File: config.mk
export PLATFORM = ihp-sg13g2
export DESIGN_NAME = module_scan_ctrl_flat
export DESIGN_NICKNAME = d
export VERILOG_FILES = /design/src/rtl/module_scan_ctrl_if.sv /design/src/rtl/module_scan_ctrl.sv /design/src/flat_wrapper.sv
export SDC_FILE = /design/constraint.sdc
export NUM_CORES = 1
export LEC_CHECK = 0
export ABC_AREA = 1
export CAP_MARGIN = 20
export CORE_AREA = 20 20 84 118
export CTS_BUF_LIST = sg13g2_buf_8
export DETAILED_ROUTE_END_ITERATION = 10
export DIE_AREA = 0 0 104 138
export DONT_BUFFER_PORTS = 1
export GPL_TIMING_DRIVEN = 1
export PLACE_DENSITY = 0.7
export SLEW_MARGIN = 0
export SYNTH_ARGS = -nofsm -noshare
export SYNTH_HDL_FRONTEND = slang
export SYNTH_SLANG_ARGS = --single-unit
export TNS_END_PERCENT = 30
File: constraint.sdc
create_clock -name clk -period 4.5 [get_ports clk]
set_input_delay 0.9 -clock clk [delete_from_list [all_inputs] [get_ports clk]]
set_output_delay 0.9 -clock clk [all_outputs]
set_load 0.02 [all_outputs]
File: src/rtl/module_scan_ctrl_if.sv
// Update handshake between a digit-pair sender and module_scan_ctrl.
//   upd_valid : sender offers a new digit pair
//   upd_d0    : value for digit 0
//   upd_d1    : value for digit 1
//   upd_ready : controller accepts the pair this cycle
// master = sender side, slave = controller side.
interface module_scan_ctrl_if;
   logic       upd_valid;
   logic [3:0] upd_d0;
   logic [3:0] upd_d1;
   logic       upd_ready;

   modport master (output upd_valid, output upd_d0, output upd_d1, input upd_ready);
   modport slave  (input upd_valid, input upd_d0, input upd_d1, output upd_ready);
endinterface

File: src/rtl/module_scan_ctrl.sv
// Two-digit multiplexed 7-segment scan controller.
// Cycles BLANK0 -> DIG0 -> BLANK1 -> DIG1, with dead time between digits so the
// two BJT enables never overlap. Digit values are taken from shadow registers
// that only load during BLANK0, so a frame is never torn by a mid-frame update.
//
// Ports:
//   clk        : system clock, rising edge only
//   rst        : asynchronous active-high reset
//   upd        : update handshake (slave modport of module_scan_ctrl_if)
//   w          : nibble to the BCD/7-segment decoder (0 while blanked)
//   x          : digit-0 enable, active-high
//   y          : digit-1 enable, active-high
//   frame_tick : one-cycle pulse on the last cycle of DIG1
//
// Optional feature macro: SCAN_CTRL_ZERO_BLANK_EN
//   When defined, DIG1 with shadow d1 == 0 keeps y = 0 (leading-zero
//   suppression); timing and frame_tick are unaffected.
module module_scan_ctrl #(
   parameter int unsigned CLK_HZ    = 27000000,
   parameter int unsigned SCAN_HZ   = 1000,
   parameter int unsigned BLANK_CYC = 16
) (
   input  logic                clk,
   input  logic                rst,
   module_scan_ctrl_if.slave   upd,
   output logic [3:0]          w,
   output logic                x,
   output logic                y,
   output logic                frame_tick
);

   localparam int unsigned DIV   = CLK_HZ / SCAN_HZ;
   localparam int unsigned CNT_W = (DIV > 1) ? $clog2(DIV) : 1;

   localparam logic [CNT_W-1:0] DIG_LOAD   = CNT_W'(DIV - 1);
   localparam logic [CNT_W-1:0] BLANK_LOAD = CNT_W'(BLANK_CYC - 1);

   typedef enum logic [1:0] {StBlank0, StDig0, StBlank1, StDig1} state_e;

   state_e           state_q, state_d;
   logic [CNT_W-1:0] cnt_q, cnt_d;
   logic [3:0]       sh_d0_q, sh_d0_d;
   logic [3:0]       sh_d1_q, sh_d1_d;
   logic             ready_q;
   logic             ready_d, x_d, y_d, tick_d;
   logic [3:0]       w_d;

   // State and dwell counter: count down, move on only once the count is 0.
   always_comb begin
      state_d = state_q;
      cnt_d   = cnt_q;
      if (cnt_q != '0) begin
         cnt_d = cnt_q - CNT_W'(1);
      end else begin
         unique case (state_q)
            StBlank0: begin state_d = StDig0;   cnt_d = DIG_LOAD;   end
            StDig0:   begin state_d = StBlank1; cnt_d = BLANK_LOAD; end
            StBlank1: begin state_d = StDig1;   cnt_d = DIG_LOAD;   end
            StDig1:   begin state_d = StBlank0; cnt_d = BLANK_LOAD; end
         endcase
      end
   end

   // Shadow capture; repeated transfers within one BLANK0 overwrite.
   always_comb begin
      sh_d0_d = sh_d0_q;
      sh_d1_d = sh_d1_q;
      if (upd.upd_valid && (state_q == StBlank0)) begin
         sh_d0_d = upd.upd_d0;
         sh_d1_d = upd.upd_d1;
      end
   end

   // Outputs are decoded from next state so the registered copies line up
   // with the state register cycle for cycle.
   always_comb begin
      ready_d = (state_d == StBlank0);
      x_d     = (state_d == StDig0);
`ifdef SCAN_CTRL_ZERO_BLANK_EN
      y_d     = (state_d == StDig1) && (sh_d1_d != 4'h0);
`else
      y_d     = (state_d == StDig1);
`endif
      tick_d  = (state_d == StDig1) && (cnt_d == '0);
      w_d     = 4'h0;
      if (state_d == StDig0) begin
         w_d = sh_d0_d;
      end else if (state_d == StDig1) begin
         w_d = sh_d1_d;
      end
   end

   always_ff @(posedge clk or posedge rst) begin
      if (rst) begin
         state_q    <= StBlank0;
         cnt_q      <= BLANK_LOAD;
         sh_d0_q    <= 4'h0;
         sh_d1_q    <= 4'h0;
         ready_q    <= 1'b1;
         x          <= 1'b0;
         y          <= 1'b0;
         w          <= 4'h0;
         frame_tick <= 1'b0;
      end else begin
         state_q    <= state_d;
         cnt_q      <= cnt_d;
         sh_d0_q    <= sh_d0_d;
         sh_d1_q    <= sh_d1_d;
         ready_q    <= ready_d;
         x          <= x_d;
         y          <= y_d;
         w          <= w_d;
         frame_tick <= tick_d;
      end
   end

   assign upd.upd_ready = ready_q;

endmodule

File: src/flat_wrapper.sv
// flat-port wrapper written by rule: the top's interface ports become plain ports
module module_scan_ctrl_flat 
#(
   parameter int unsigned CLK_HZ    = 27000000,
   parameter int unsigned SCAN_HZ   = 1000,
   parameter int unsigned BLANK_CYC = 16
)
  (clk, rst, w, x, y, frame_tick, upd_upd_valid, upd_upd_d0, upd_upd_d1, upd_upd_ready);
  module_scan_ctrl_if upd_i ();
  input  logic clk;
  input  logic rst;
  output logic [3:0] w;
  output logic x;
  output logic y;
  output logic frame_tick;
  input wire logic [$bits(upd_i.upd_valid)-1:0] upd_upd_valid;
  input wire logic [$bits(upd_i.upd_d0)-1:0] upd_upd_d0;
  input wire logic [$bits(upd_i.upd_d1)-1:0] upd_upd_d1;
  output wire logic [$bits(upd_i.upd_ready)-1:0] upd_upd_ready;
  assign upd_i.upd_valid = upd_upd_valid;
  assign upd_i.upd_d0 = upd_upd_d0;
  assign upd_i.upd_d1 = upd_upd_d1;
  assign upd_upd_ready = upd_i.upd_ready;
  module_scan_ctrl #(.CLK_HZ(CLK_HZ), .SCAN_HZ(SCAN_HZ), .BLANK_CYC(BLANK_CYC)) u_core (.clk(clk), .rst(rst), .upd(upd_i), .w(w), .x(x), .y(y), .frame_tick(frame_tick));
endmodule
==> results of run 1 <==
registers in the layout, summed over array words and instances (netlist names):
register and count:
u_core.cnt_q 15, u_core.sh_d0_q 4, u_core.sh_d1_q 4, u_core.w 4
u_core.state_q 2, u_core.frame_tick 1, u_core.upd.upd_ready 1, u_core.x 1
u_core.y 1
layer usage:
| metal | share of wire, % | vias up | wire length, um |
|---|---|---|---|
| Metal1 | - | 509 | - |
| Metal2 | 56 | 440 | 2310 |
| Metal3 | 39 | 25 | 1620 |
| Metal4 | 5.2 | 0 | 215 |
| Metal5 | 0 | - | 0 |
cell usage in the layout, fill, tap and decap left out:
cell type  instances
dfrbpq_1          33
inv_1             27
nand2_1           27
nor2_1            12
buf_8              9
mux2_1             8
xnor2_1            7
nand3_1            6
o21ai_1            5
nand2_2            4
nor2b_1            4
buf_1              4
nor3_1             3
xor2_1             2
nor2_2             2
a21oi_1            2
nand4_1            2
nor3_2             2
inv_2              2
and2_1             1
a22oi_1            1
kinds of logic after synthesis:
| family | after synthesis | share of synthesized area (%) |
|---|---|---|
| AOI/OAI and AO/OA | 8 | 2.83 |
| and+or+nand+nor | 63 | 20.2 |
| muxes | 8 | 5.52 |
| DFF | 33 | 61.5 |
| buffers and inverters | 23 | 4.97 |
| xor gates and xnor gates | 9 | 4.97 |
stage by stage:
step                      setup WS [ns]  utilization (%)  instances  hold slack (ns)
final                              2.43             48.1        163            0.286
after global routing               2.22             48.1        163            0.296
after CTS                          2.44             48.1        163            0.290
after detailed placement           2.45             43.9        147            0.281
after global placement             2.53             43.9        147            0.281
after floorplan                    2.81                -        144            0.268
power by group:
group / switching [mW] / internal [mW] / total, mW
registers: 0.00447 / 0.393 / 0.397
logic: 0.00679 / 0.00453 / 0.0113
clock network: 0.0828 / 0.151 / 0.234
cell type report:
class	count	area [um2]	area share, %
Inverter	22	123	4.26
Timing Repair Buffer	4	29.0	1.00
Clock buffer	9	212	7.32
Sequential cell	33	1620	55.8
Multi-Input combinational cell	88	880	30.4
Clock inverter	7	38.1	1.31
path summary, 6_finish.rpt:
path / startpoint / depth (start not counted) / endpoint / slack (ns)
min: u_core.cnt_q[1] / 1 / u_core.cnt_q[1] / 0.29
min reg2reg: u_core.cnt_q[1] / 1 / u_core.cnt_q[1] / 0.29
max in group asynchronous: rst / 3 / u_core.cnt_q[11] / 3.01
max: u_core.cnt_q[0] / 12 / u_core.w[0] / 2.43
max reg2reg: u_core.cnt_q[0] / 12 / u_core.w[0] / 2.43
min in group asynchronous: rst / 1 / u_core.y / 1.03
==> out/metrics.csv, run 1 <==
stage,metric,value,unit
outcome,outcome,"complete, no violations",
clocking,CTS tree,done,
worst_setup_path,CP top delay family,simple AND/OR/NAND/NOR gates,
drt,vias per cell,5.98,
sta,setup_tns,0,ns
grt,Metal4 usage,0.168,%
cells_and_area,nets@finish,169,
placed_design,GPL Wtd Cong,0.506,
worst_setup_path,crit end category,flop,
grt,Tot GR Track Use,4.37,%
worst_setup_path,CP Cell Sequence,nand2_2 -> nor2_2 -> nand4_1 -> nor3_2 -> nand4_1 -> nor3_2 -> nand3_1 -> nand2_2 -> inv_2 -> nor2_2 -> nand2_1 -> nand2_1,
sta,Pins Over Slew Limit,0,
drt,Routed wire per std cell,25.4,um
sta,pins over their fanout limit,0,
worst_setup_path,crit start category,flop,
floorplan,Die Y,138,um
grt,Metal3 GRT Util,5.97,%
clocking,Clock Pin Slew Worst Setup and Hold Paths,0.03,ns
sta,Slew HR,82.3,%
grt,grt Metal2 use,12.1,%
yosys,library cells used by synthesis,20,
cells_and_area,Finished Cell Area,2900,um2
cells_and_area,Area growth syn-to-layout,10.4,%
yosys,cells after synthesis,144,
cells_and_area,Fillers,355,
grt,initial antenna violation count,0,
worst_setup_path,Crit Path Category,reg -> reg,
floorplan,io pins,19,
floorplan,Die X-Extent,104,um
placed_design,Placed Area,2650,um2
sta,# setup viols final,0,
drt,DR pass1 iterations,4,
pwr,Pwr Total,0.643,mW
clocking,Num CTS Buffers,9,
yosys,largest area contributor in the netlist,dfrbpq_1,
worst_setup_path,WP buf/inv,1,
yosys,sequential area share after synthesis,61.5,%
clocking,Max Buffers Root-to-Sink,2,
yosys,Post-synth top cells,"33 x dfrbpq_1, 27 x nand2_1, 20 x inv_1",
drt,DRC,0,
drt,drt total wl,4140,um
pwr,peak supply drop,0.000886,V
clocking,Hold Buf Count CTS,0,
grt,busiest grt layer,Metal2,
clocking,clock sinks,33,
drt,vias post-DR,974,
yosys,most common cell in the netlist,dfrbpq_1,
worst_setup_path,CP required,4.55,ns
worst_setup_path,CP Data Arrival Time,2.12,ns
cells_and_area,share of layout cells above drive strength 1,11.7,%
placed_design,Detailed Place HPWL,3180,um
placed_design,input/output buffers,0,
yosys,Area contributors post-synth,"dfrbpq_1 62%, nand2_1 7.5%, mux2_1 5.5%, inv_1 4.1%, xnor2_1 3.9%",
clocking,post_cts resized,0,
sta,Least-Margin Pin Slew,0.445,ns
sta,clk_skew,0.00160,ns
yosys,YS warnings,1,
sta,endpoints failing hold,0,
clocking,Clock Latency Late Sink,0.17,ns
hold_path,worst hold path type,reg -> reg,
worst_setup_path,CP max FO,5,
grt,first-pass GRT wire length,6290,um
floorplan,die area,14400,um2
worst_setup_path,CP max stage delay,0.27,ns
floorplan,Well Taps,0,
yosys,Avg Inst Size Synth,18.2,um2
yosys,register bit total from synthesis,33,
pwr,Lkg Pwr,210,nW
drt,initial DRC count,49,
sta,post-route minimum period,2.07,ns
drt,Detail Route Antenna Nets,0,
floorplan,core area,6030,um2
yosys,main flop type after synthesis,dfrbpq_1,
yosys,Post-Syn Nets,155,
grt,pin count of the biggest net entering global routing,9,
worst_setup_path,Critical Path Slowest Stage Cell,nand4_1,
pwr,Pwr Density,222,nW/um2
clocking,clk root buf,buf_8,
run,max_cap viols,0,
floorplan,Initial Utilization,43.5,%
sta,part of the cycle the worst path needs,46.0,%
yosys,Mapped Area,2630,um2
yosys,post-synth top area share,61.5,%
grt,vias in the first global route,973,
floorplan,Row Count,25,
clocking,setup bufs post-CTS,0,
cells_and_area,ANT cells,0,
sta,FMAX,483,MHz
clocking,htree depth,3,
sta,RSZ-0062 raised after global routing,false,
grt,grt total ovfl,0,
Power figures use the tool's default switching activity.
==> run 2: changes to the inputs <==
Settings changed: ABC_AREA 1 to 0, CORE_AREA 20 20 84 118 to 20 20 85 119, DIE_AREA 0 0 104 138 to 0 0 105 139.
Clock period 4.5 ns to 2.16 ns, I/O delays scaled along.
==> out/metrics.csv, run 2 <==
stage,metric,value,unit,change
yosys,Avg Inst Size Synth,19.7,um2,+8.1%
worst_setup_path,Reg2Reg Setup Slack,0.68,ns,-1.75 ns
yosys,main flop type after synthesis,dfrbpq_1,,
clocking,Clock Latency Late Sink,0.17,ns,about the same
cells_and_area,ANT cells,0,,unchanged
cells_and_area,Area growth syn-to-layout,10.1,%,
clocking,clock sinks,33,,unchanged
floorplan,Well Taps,0,,unchanged
pwr,Lkg Pwr,214,nW,+1.8%
clocking,Clock Pin Slew Worst Setup and Hold Paths,0.03,ns,about the same
cells_and_area,share of layout cells above drive strength 1,8.92,%,-2.7 points
clocking,setup bufs post-CTS,0,,unchanged
grt,grt total ovfl,0,,unchanged
yosys,YS warnings,1,,unchanged
cells_and_area,most frequent cells in the layout,"33 x dfrbpq_1, 15 x inv_1, 13 x nand2_1, 10 x o21ai_1",,
placed_design,GPL Wtd Cong,0.517,,+2.2%
yosys,cells after synthesis,137,,-4.9%
clocking,htree depth,3,,unchanged
drt,drt total wl,4190,um,+1.2%
worst_setup_path,CP max FO,8,,+3
hold_path,worst hold path type,reg -> reg,,
sta,setup_tns,0,ns,unchanged
cells_and_area,Finished Cell Area,2970,um2,+2.6%
grt,pin count of the biggest net entering global routing,9,,unchanged
cells_and_area,register name with the most flops,u_core.cnt_q,,
pwr,Pwr Total,1.34,mW,+110%
sta,Least-Margin Pin Slew,0.378,ns,-0.0670 ns
floorplan,core area,6120,um2,+1.5%
clocking,Num CTS Buffers,9,,unchanged
clocking,post_cts resized,0,,unchanged
drt,Metal2 WL,2420,um,+5.1%
grt,first-pass GRT wire length,6900,um,+9.7%
drt,Routed wire per std cell,26.7,um,+5.1%
floorplan,Initial Utilization,44.1,%,+0.57 points
worst_setup_path,Crit Path Category,reg -> reg,,
sta,part of the cycle the worst path needs,68.6,%,+23 points
worst_setup_path,crit start category,flop,,
pwr,Pwr Density,450,nW/um2,+100%
worst_setup_path,CP required,2.19,ns,-2.36 ns
cells_and_area,"commonest non-fill, non-tap cell in the layout",dfrbpq_1,,
worst_setup_path,worst-case reg-to-reg path depth,4,,-8
sta,# setup viols final,0,,unchanged
yosys,post-synth top area share,59.8,%,-1.7 points
run,max_cap viols,0,,unchanged
yosys,Mapped Area,2700,um2,+2.8%
floorplan,Die X-Extent,105,um,+0.96%
grt,vias in the first global route,1071,,+10%
sta,Hold Slack,0.299,ns,+0.0131 ns
sta,setup ws final,0.678,ns,-1.75 ns
drt,Metal3 Wirelength,1620,um,+0.19%
worst_setup_path,CP Data Arrival Time,1.51,ns,-0.61 ns
clocking,Hold Buf Count CTS,0,,unchanged
sta,clk_skew,0.00124,ns,-0.000362 ns
sta,pins over their fanout limit,0,,unchanged
drt,initial DRC count,56,,+14%
floorplan,Die Y,139,um,+0.72%
clocking,CTS tree,done,,
drt,Metal4 WL,146,um,-32%
sta,endpoints failing hold,0,,unchanged
sta,FMAX,675,MHz,+40%
drt,Detail Route Antenna Nets,0,,unchanged
worst_setup_path,Crit Reg-Reg Endpoint,u_core.w[2],,
yosys,sequential area share after synthesis,59.8,%,-1.7 points
yosys,most common cell in the netlist,dfrbpq_1,,
grt,Tot GR Track Use,4.64,%,+0.27 points
placed_design,input/output buffers,0,,unchanged
placed_design,placed cells,141,,-4.1%
placed_design,Detailed Place HPWL,3160,um,-0.69%
floorplan,io pins,19,,unchanged
drt,DRC,0,,unchanged
drt,vias post-DR,1029,,+5.6%
cells_and_area,fin cells,157,,-3.7%
yosys,Area contributors post-synth,"dfrbpq_1 60%, mux2_1 4.0%, nand2_1 3.5%, o21ai_1 3.4%, a21o_1 2.8%",,
sta,Slew HR,84.9,%,+2.7 points
sta,RSZ-0062 raised after global routing,false,,
placed_design,Placed Area,2720,um2,+2.8%
sta,Pins Over Slew Limit,0,,unchanged
drt,vias per cell,6.55,,+9.7%
worst_setup_path,CP max stage delay,0.37,ns,+0.10 ns
clocking,clk root buf,buf_8,,
yosys,register bit total from synthesis,33,,unchanged
worst_setup_path,CP Cell Sequence,nand4_1 -> nor4_2 -> xnor2_1 -> a21oi_1,,
cells_and_area,Largest register FFs,15,,unchanged
clocking,Max Buffers Root-to-Sink,2,,unchanged
floorplan,Row Count,25,,unchanged
yosys,Post-synth top cells,"33 x dfrbpq_1, 13 x nand2_1, 10 x o21ai_1",,
floorplan,die area,14600,um2,+1.7%
drt,Highest Signal Layer,Metal4,,
yosys,library cells used by synthesis,28,,+40%
yosys,Post-Syn Nets,148,,-4.5%
placed_design,dpl ws,0.721,ns,-1.73 ns
hold_path,hold path depth,2,,+1
yosys,largest area contributor in the netlist,dfrbpq_1,,
pwr,peak supply drop,0.00392,V,+340%
drt,DR pass1 iterations,4,,unchanged
worst_setup_path,Critical Path Slowest Stage Cell,nand4_1,,
worst_setup_path,Setup crit end,u_core.w[2],,
worst_setup_path,crit end category,flop,,
worst_setup_path,reg2reg start,u_core.cnt_q[0],,
outcome,outcome,"complete, no violations",,
cells_and_area,"Core Util, Final",48.6,%,+0.50 points
cells_and_area,nets@finish,163,,-3.6%
sta,post-route minimum period,1.48,ns,-0.589 ns
worst_setup_path,CP startpoint,u_core.cnt_q[0],,
grt,initial antenna violation count,0,,unchanged
[run 2: changes by cell type after synthesis, sizes merged, moves of 4 or more]
cell	delta
a21o	+6
a21oi	+4
inv	-14
nand2	-18
nor2	-5
nor4	+5
o21ai	+5
or3	+6
or4	+4
[run 2: where the power goes]
group / internal, mW / total [mW] / switching (mW)
clock network: 0.315 / 0.486 / 0.171
logic: 0.0105 / 0.0253 / 0.0147
registers: 0.817 / 0.826 / 0.00885
[run 2: cell type report]
type,count,area [um2]
Fill cell,344,3150
Sequential cell,33,1620
Multi-Input combinational cell,93,1010
Clock buffer,9,212
Timing Repair Buffer,7,50.8
Inverter,8,43.5
Clock inverter,7,38.1
[run 2: kinds of logic (layout without fill, tap and decap cells)]
| logic type | after synthesis | after routing | share of synthesized area, % |
|---|---|---|---|
| simple gates | 56 | 56 | 20.2 |
| flops | 33 | 33 | 59.8 |
| compound gates | 23 | 23 | 8.73 |
| buf+inv | 11 | 31 | 2.69 |
| xor+xnor | 7 | 7 | 3.76 |
| mux | 7 | 7 | 4.77 |
[run 2: how the worst min path moves through the flow]
stage	startpoint	endpoint	slack, ns
CTS	u_core.sh_d1_q[3]	u_core.w[3]	0.30
global route	u_core.sh_d0_q[2]	u_core.sh_d0_q[2]	0.32
detailed placement	u_core.sh_d1_q[3]	u_core.w[3]	0.29
floorplan	u_core.cnt_q[1]	u_core.cnt_q[1]	0.28
global placement	u_core.sh_d1_q[0]	u_core.w[0]	0.29
finish	u_core.sh_d1_q[3]	u_core.w[3]	0.30
[run 2: worst max-delay path, delay by kind of cell (launching register included)]
kind | cells | cell delay (ns)
compound gates | 1 | 0.09
xor+xnor | 1 | 0.31
flops | 1 | 0.24
simple gates | 2 | 0.72
[run 2: routing by layer]
layer	GRT usage, %	up-vias
Metal5	0	-
Metal4	0	0
Metal3	6.61	26
Metal2	12.7	459
Metal1	-	544
==> run 3: changes to the inputs <==
Clock period 2.16 ns to 1.37 ns, I/O delays scaled along.
==> out/metrics.csv, run 3 (synthesis gave the netlist of run 2 again) <==
stage,metric,value,unit,change
clocking,Clock Pin Slew Worst Setup and Hold Paths,0.03,ns,about the same
drt,Metal2 WL,2550,um,+5.4%
grt,first-pass GRT wire length,6730,um,-2.5%
clocking,Max Buffers Root-to-Sink,2,,unchanged
sta,Slew HR,89.1,%,+4.1 points
worst_setup_path,CP top delay family,simple AND/OR/NAND/NOR gates,,
drt,Detail Route Antenna Nets,0,,unchanged
outcome,outcome,"complete, no violations",,
sta,clk_skew,0.00143,ns,+0.000188 ns
worst_setup_path,CP Cell Sequence,nand4_1 -> buf_1 -> nor4_2 -> and2_1 -> xnor2_1,,
run,max_cap viols,0,,unchanged
cells_and_area,nets@finish,168,,+3.1%
placed_design,Detailed Place HPWL,3260,um,+3.1%
clocking,CTS tree,done,,
worst_setup_path,Critical Path Slowest Stage Cell,nor4_2,,
sta,# setup viols final,0,,unchanged
drt,Metal3 Wirelength,1660,um,+2.3%
hold_path,worst hold path type,in -> reg,,
grt,vias in the first global route,1092,,+2.0%
floorplan,Die Y,139,um,unchanged
floorplan,Die X-Extent,105,um,unchanged
floorplan,die area,14600,um2,unchanged
sta,post-route minimum period,1.25,ns,-0.235 ns
cells_and_area,most frequent cells in the layout,"33 x dfrbpq_1, 15 x inv_1, 13 x nand2_1, 11 x buf_1, 10 x o21ai_1",,
pwr,Pwr Density,702,nW/um2,+56%
placed_design,Placed Area,2750,um2,+1.1%
clocking,htree depth,3,,unchanged
cells_and_area,Finished Cell Area,3010,um2,+1.3%
sta,pins over their fanout limit,0,,unchanged
worst_setup_path,crit end category,flop,,
worst_setup_path,WP buf/inv,1,,+1
cells_and_area,register name with the most flops,u_core.cnt_q,,
worst_setup_path,CP max stage delay,0.27,ns,-0.10 ns
cells_and_area,share of layout cells above drive strength 1,9.26,%,+0.34 points
drt,Routed wire per std cell,26.7,um,about the same
floorplan,Initial Utilization,44.1,%,unchanged
worst_setup_path,CP max FO,8,,unchanged
sta,FMAX,802,MHz,+19%
cells_and_area,sequential cell area,1620,um2,unchanged
worst_setup_path,CP required,1.41,ns,-0.78 ns
sta,part of the cycle the worst path needs,91.0,%,+22 points
pwr,peak supply drop,0.0112,V,+180%
drt,Metal4 WL,109,um,-25%
floorplan,Well Taps,0,,unchanged
drt,DR pass1 iterations,4,,unchanged
clocking,Num CTS Buffers,9,,unchanged
cells_and_area,ANT cells,0,,unchanged
clocking,clock sinks,33,,unchanged
pwr,Pwr Total,2.11,mW,+58%
cells_and_area,Area growth syn-to-layout,11.5,%,
drt,Highest Signal Layer,Metal5,,
cells_and_area,Largest register FFs,15,,unchanged
floorplan,Row Count,25,,unchanged
cells_and_area,Fillers,351,,+2.0%
worst_setup_path,crit start category,flop,,
drt,drt total wl,4320,um,+3.1%
grt,Tot GR Track Use,4.42,%,-0.22 points
worst_setup_path,CP Data Arrival Time,1.28,ns,-0.23 ns
drt,initial DRC count,46,,-18%
sta,endpoints failing hold,0,,unchanged
clocking,post_cts resized,0,,unchanged
worst_setup_path,Reg2Reg Setup Slack,0.12,ns,-0.56 ns
cells_and_area,"commonest non-fill, non-tap cell in the layout",dfrbpq_1,,
sta,Pins Over Slew Limit,0,,unchanged
sta,setup_tns,0,ns,unchanged
clocking,clk root buf,buf_8,,
grt,initial antenna violation count,0,,unchanged
grt,grt total ovfl,0,,unchanged
grt,pin count of the biggest net entering global routing,9,,unchanged
floorplan,io pins,19,,unchanged
drt,vias post-DR,1060,,+3.0%
worst_setup_path,Crit Path Category,reg -> reg,,
placed_design,GPL Wtd Cong,0.521,,+0.75%
pwr,Lkg Pwr,210,nW,-1.7%
cells_and_area,area taken by multi-input logic gates,1010,um2,unchanged
sta,RSZ-0062 raised after global routing,false,,
drt,DRC,0,,unchanged
clocking,Clock Latency Late Sink,0.17,ns,about the same
sta,Least-Margin Pin Slew,0.274,ns,-0.104 ns
floorplan,core area,6120,um2,unchanged
drt,vias per cell,6.54,,-0.17%
placed_design,input/output buffers,0,,unchanged
==> run 3: cell types whose count changed in the layout (fill, tap and decap cells not counted) <==
cell / delta
buf_1: +4
buf_2: +1
==> run 3: power by group <==
part	internal, mW	switching (mW)
logic	0.0166	0.0239
registers	1.29	0.0150
clock network	0.496	0.274
total	1.80	0.313
==> run 3: layer usage <==
metal / vias up / GRT usage [%]
Metal1: 550 / -
Metal2: 490 / 12.0
Metal3: 18 / 6.28
Metal4: 2 / 0.133
Metal5: - / 0
==> run 3: timing repair <==
item / in CTS / in global routing
setup buffers: 0 / 1
setup endpoints to repair: 0 / 7
hold buffers: 0 / 0
==> run 3: final timing paths <==
kind                                  from  depth (start not counted)                 to
min                          upd_upd_valid                          2  u_core.sh_d0_q[1]
max                        u_core.cnt_q[1]                          5  u_core.state_q[1]
min reg2reg                u_core.cnt_q[1]                          1    u_core.cnt_q[1]
max reg2reg                u_core.cnt_q[1]                          5  u_core.state_q[1]
max in group asynchronous              rst                          2  u_core.sh_d0_q[3]
min in group asynchronous              rst                          1  u_core.state_q[1]
==> run 3: area by class of cell <==
type / instances / share of cell area (%)
Clock inverter: 7 / 1.27
Clock buffer: 9 / 7.05
Timing Repair Buffer: 12 / 2.95
Inverter: 8 / 1.45
Multi-Input combinational cell: 93 / 33.6
Sequential cell: 33 / 53.7
==> run 3: through the flow <==
stage	setup WS, ns	hold slack, ns	instances	utilization [%]
after floorplan	0.258	0.278	137	-
after global placement	0.126	0.292	145	44.9
after detailed placement	0.0702	0.300	145	44.9
after CTS	0.0595	0.224	161	49.0
after global routing	0.0321	0.220	162	49.2
final	0.123	0.229	162	49.2
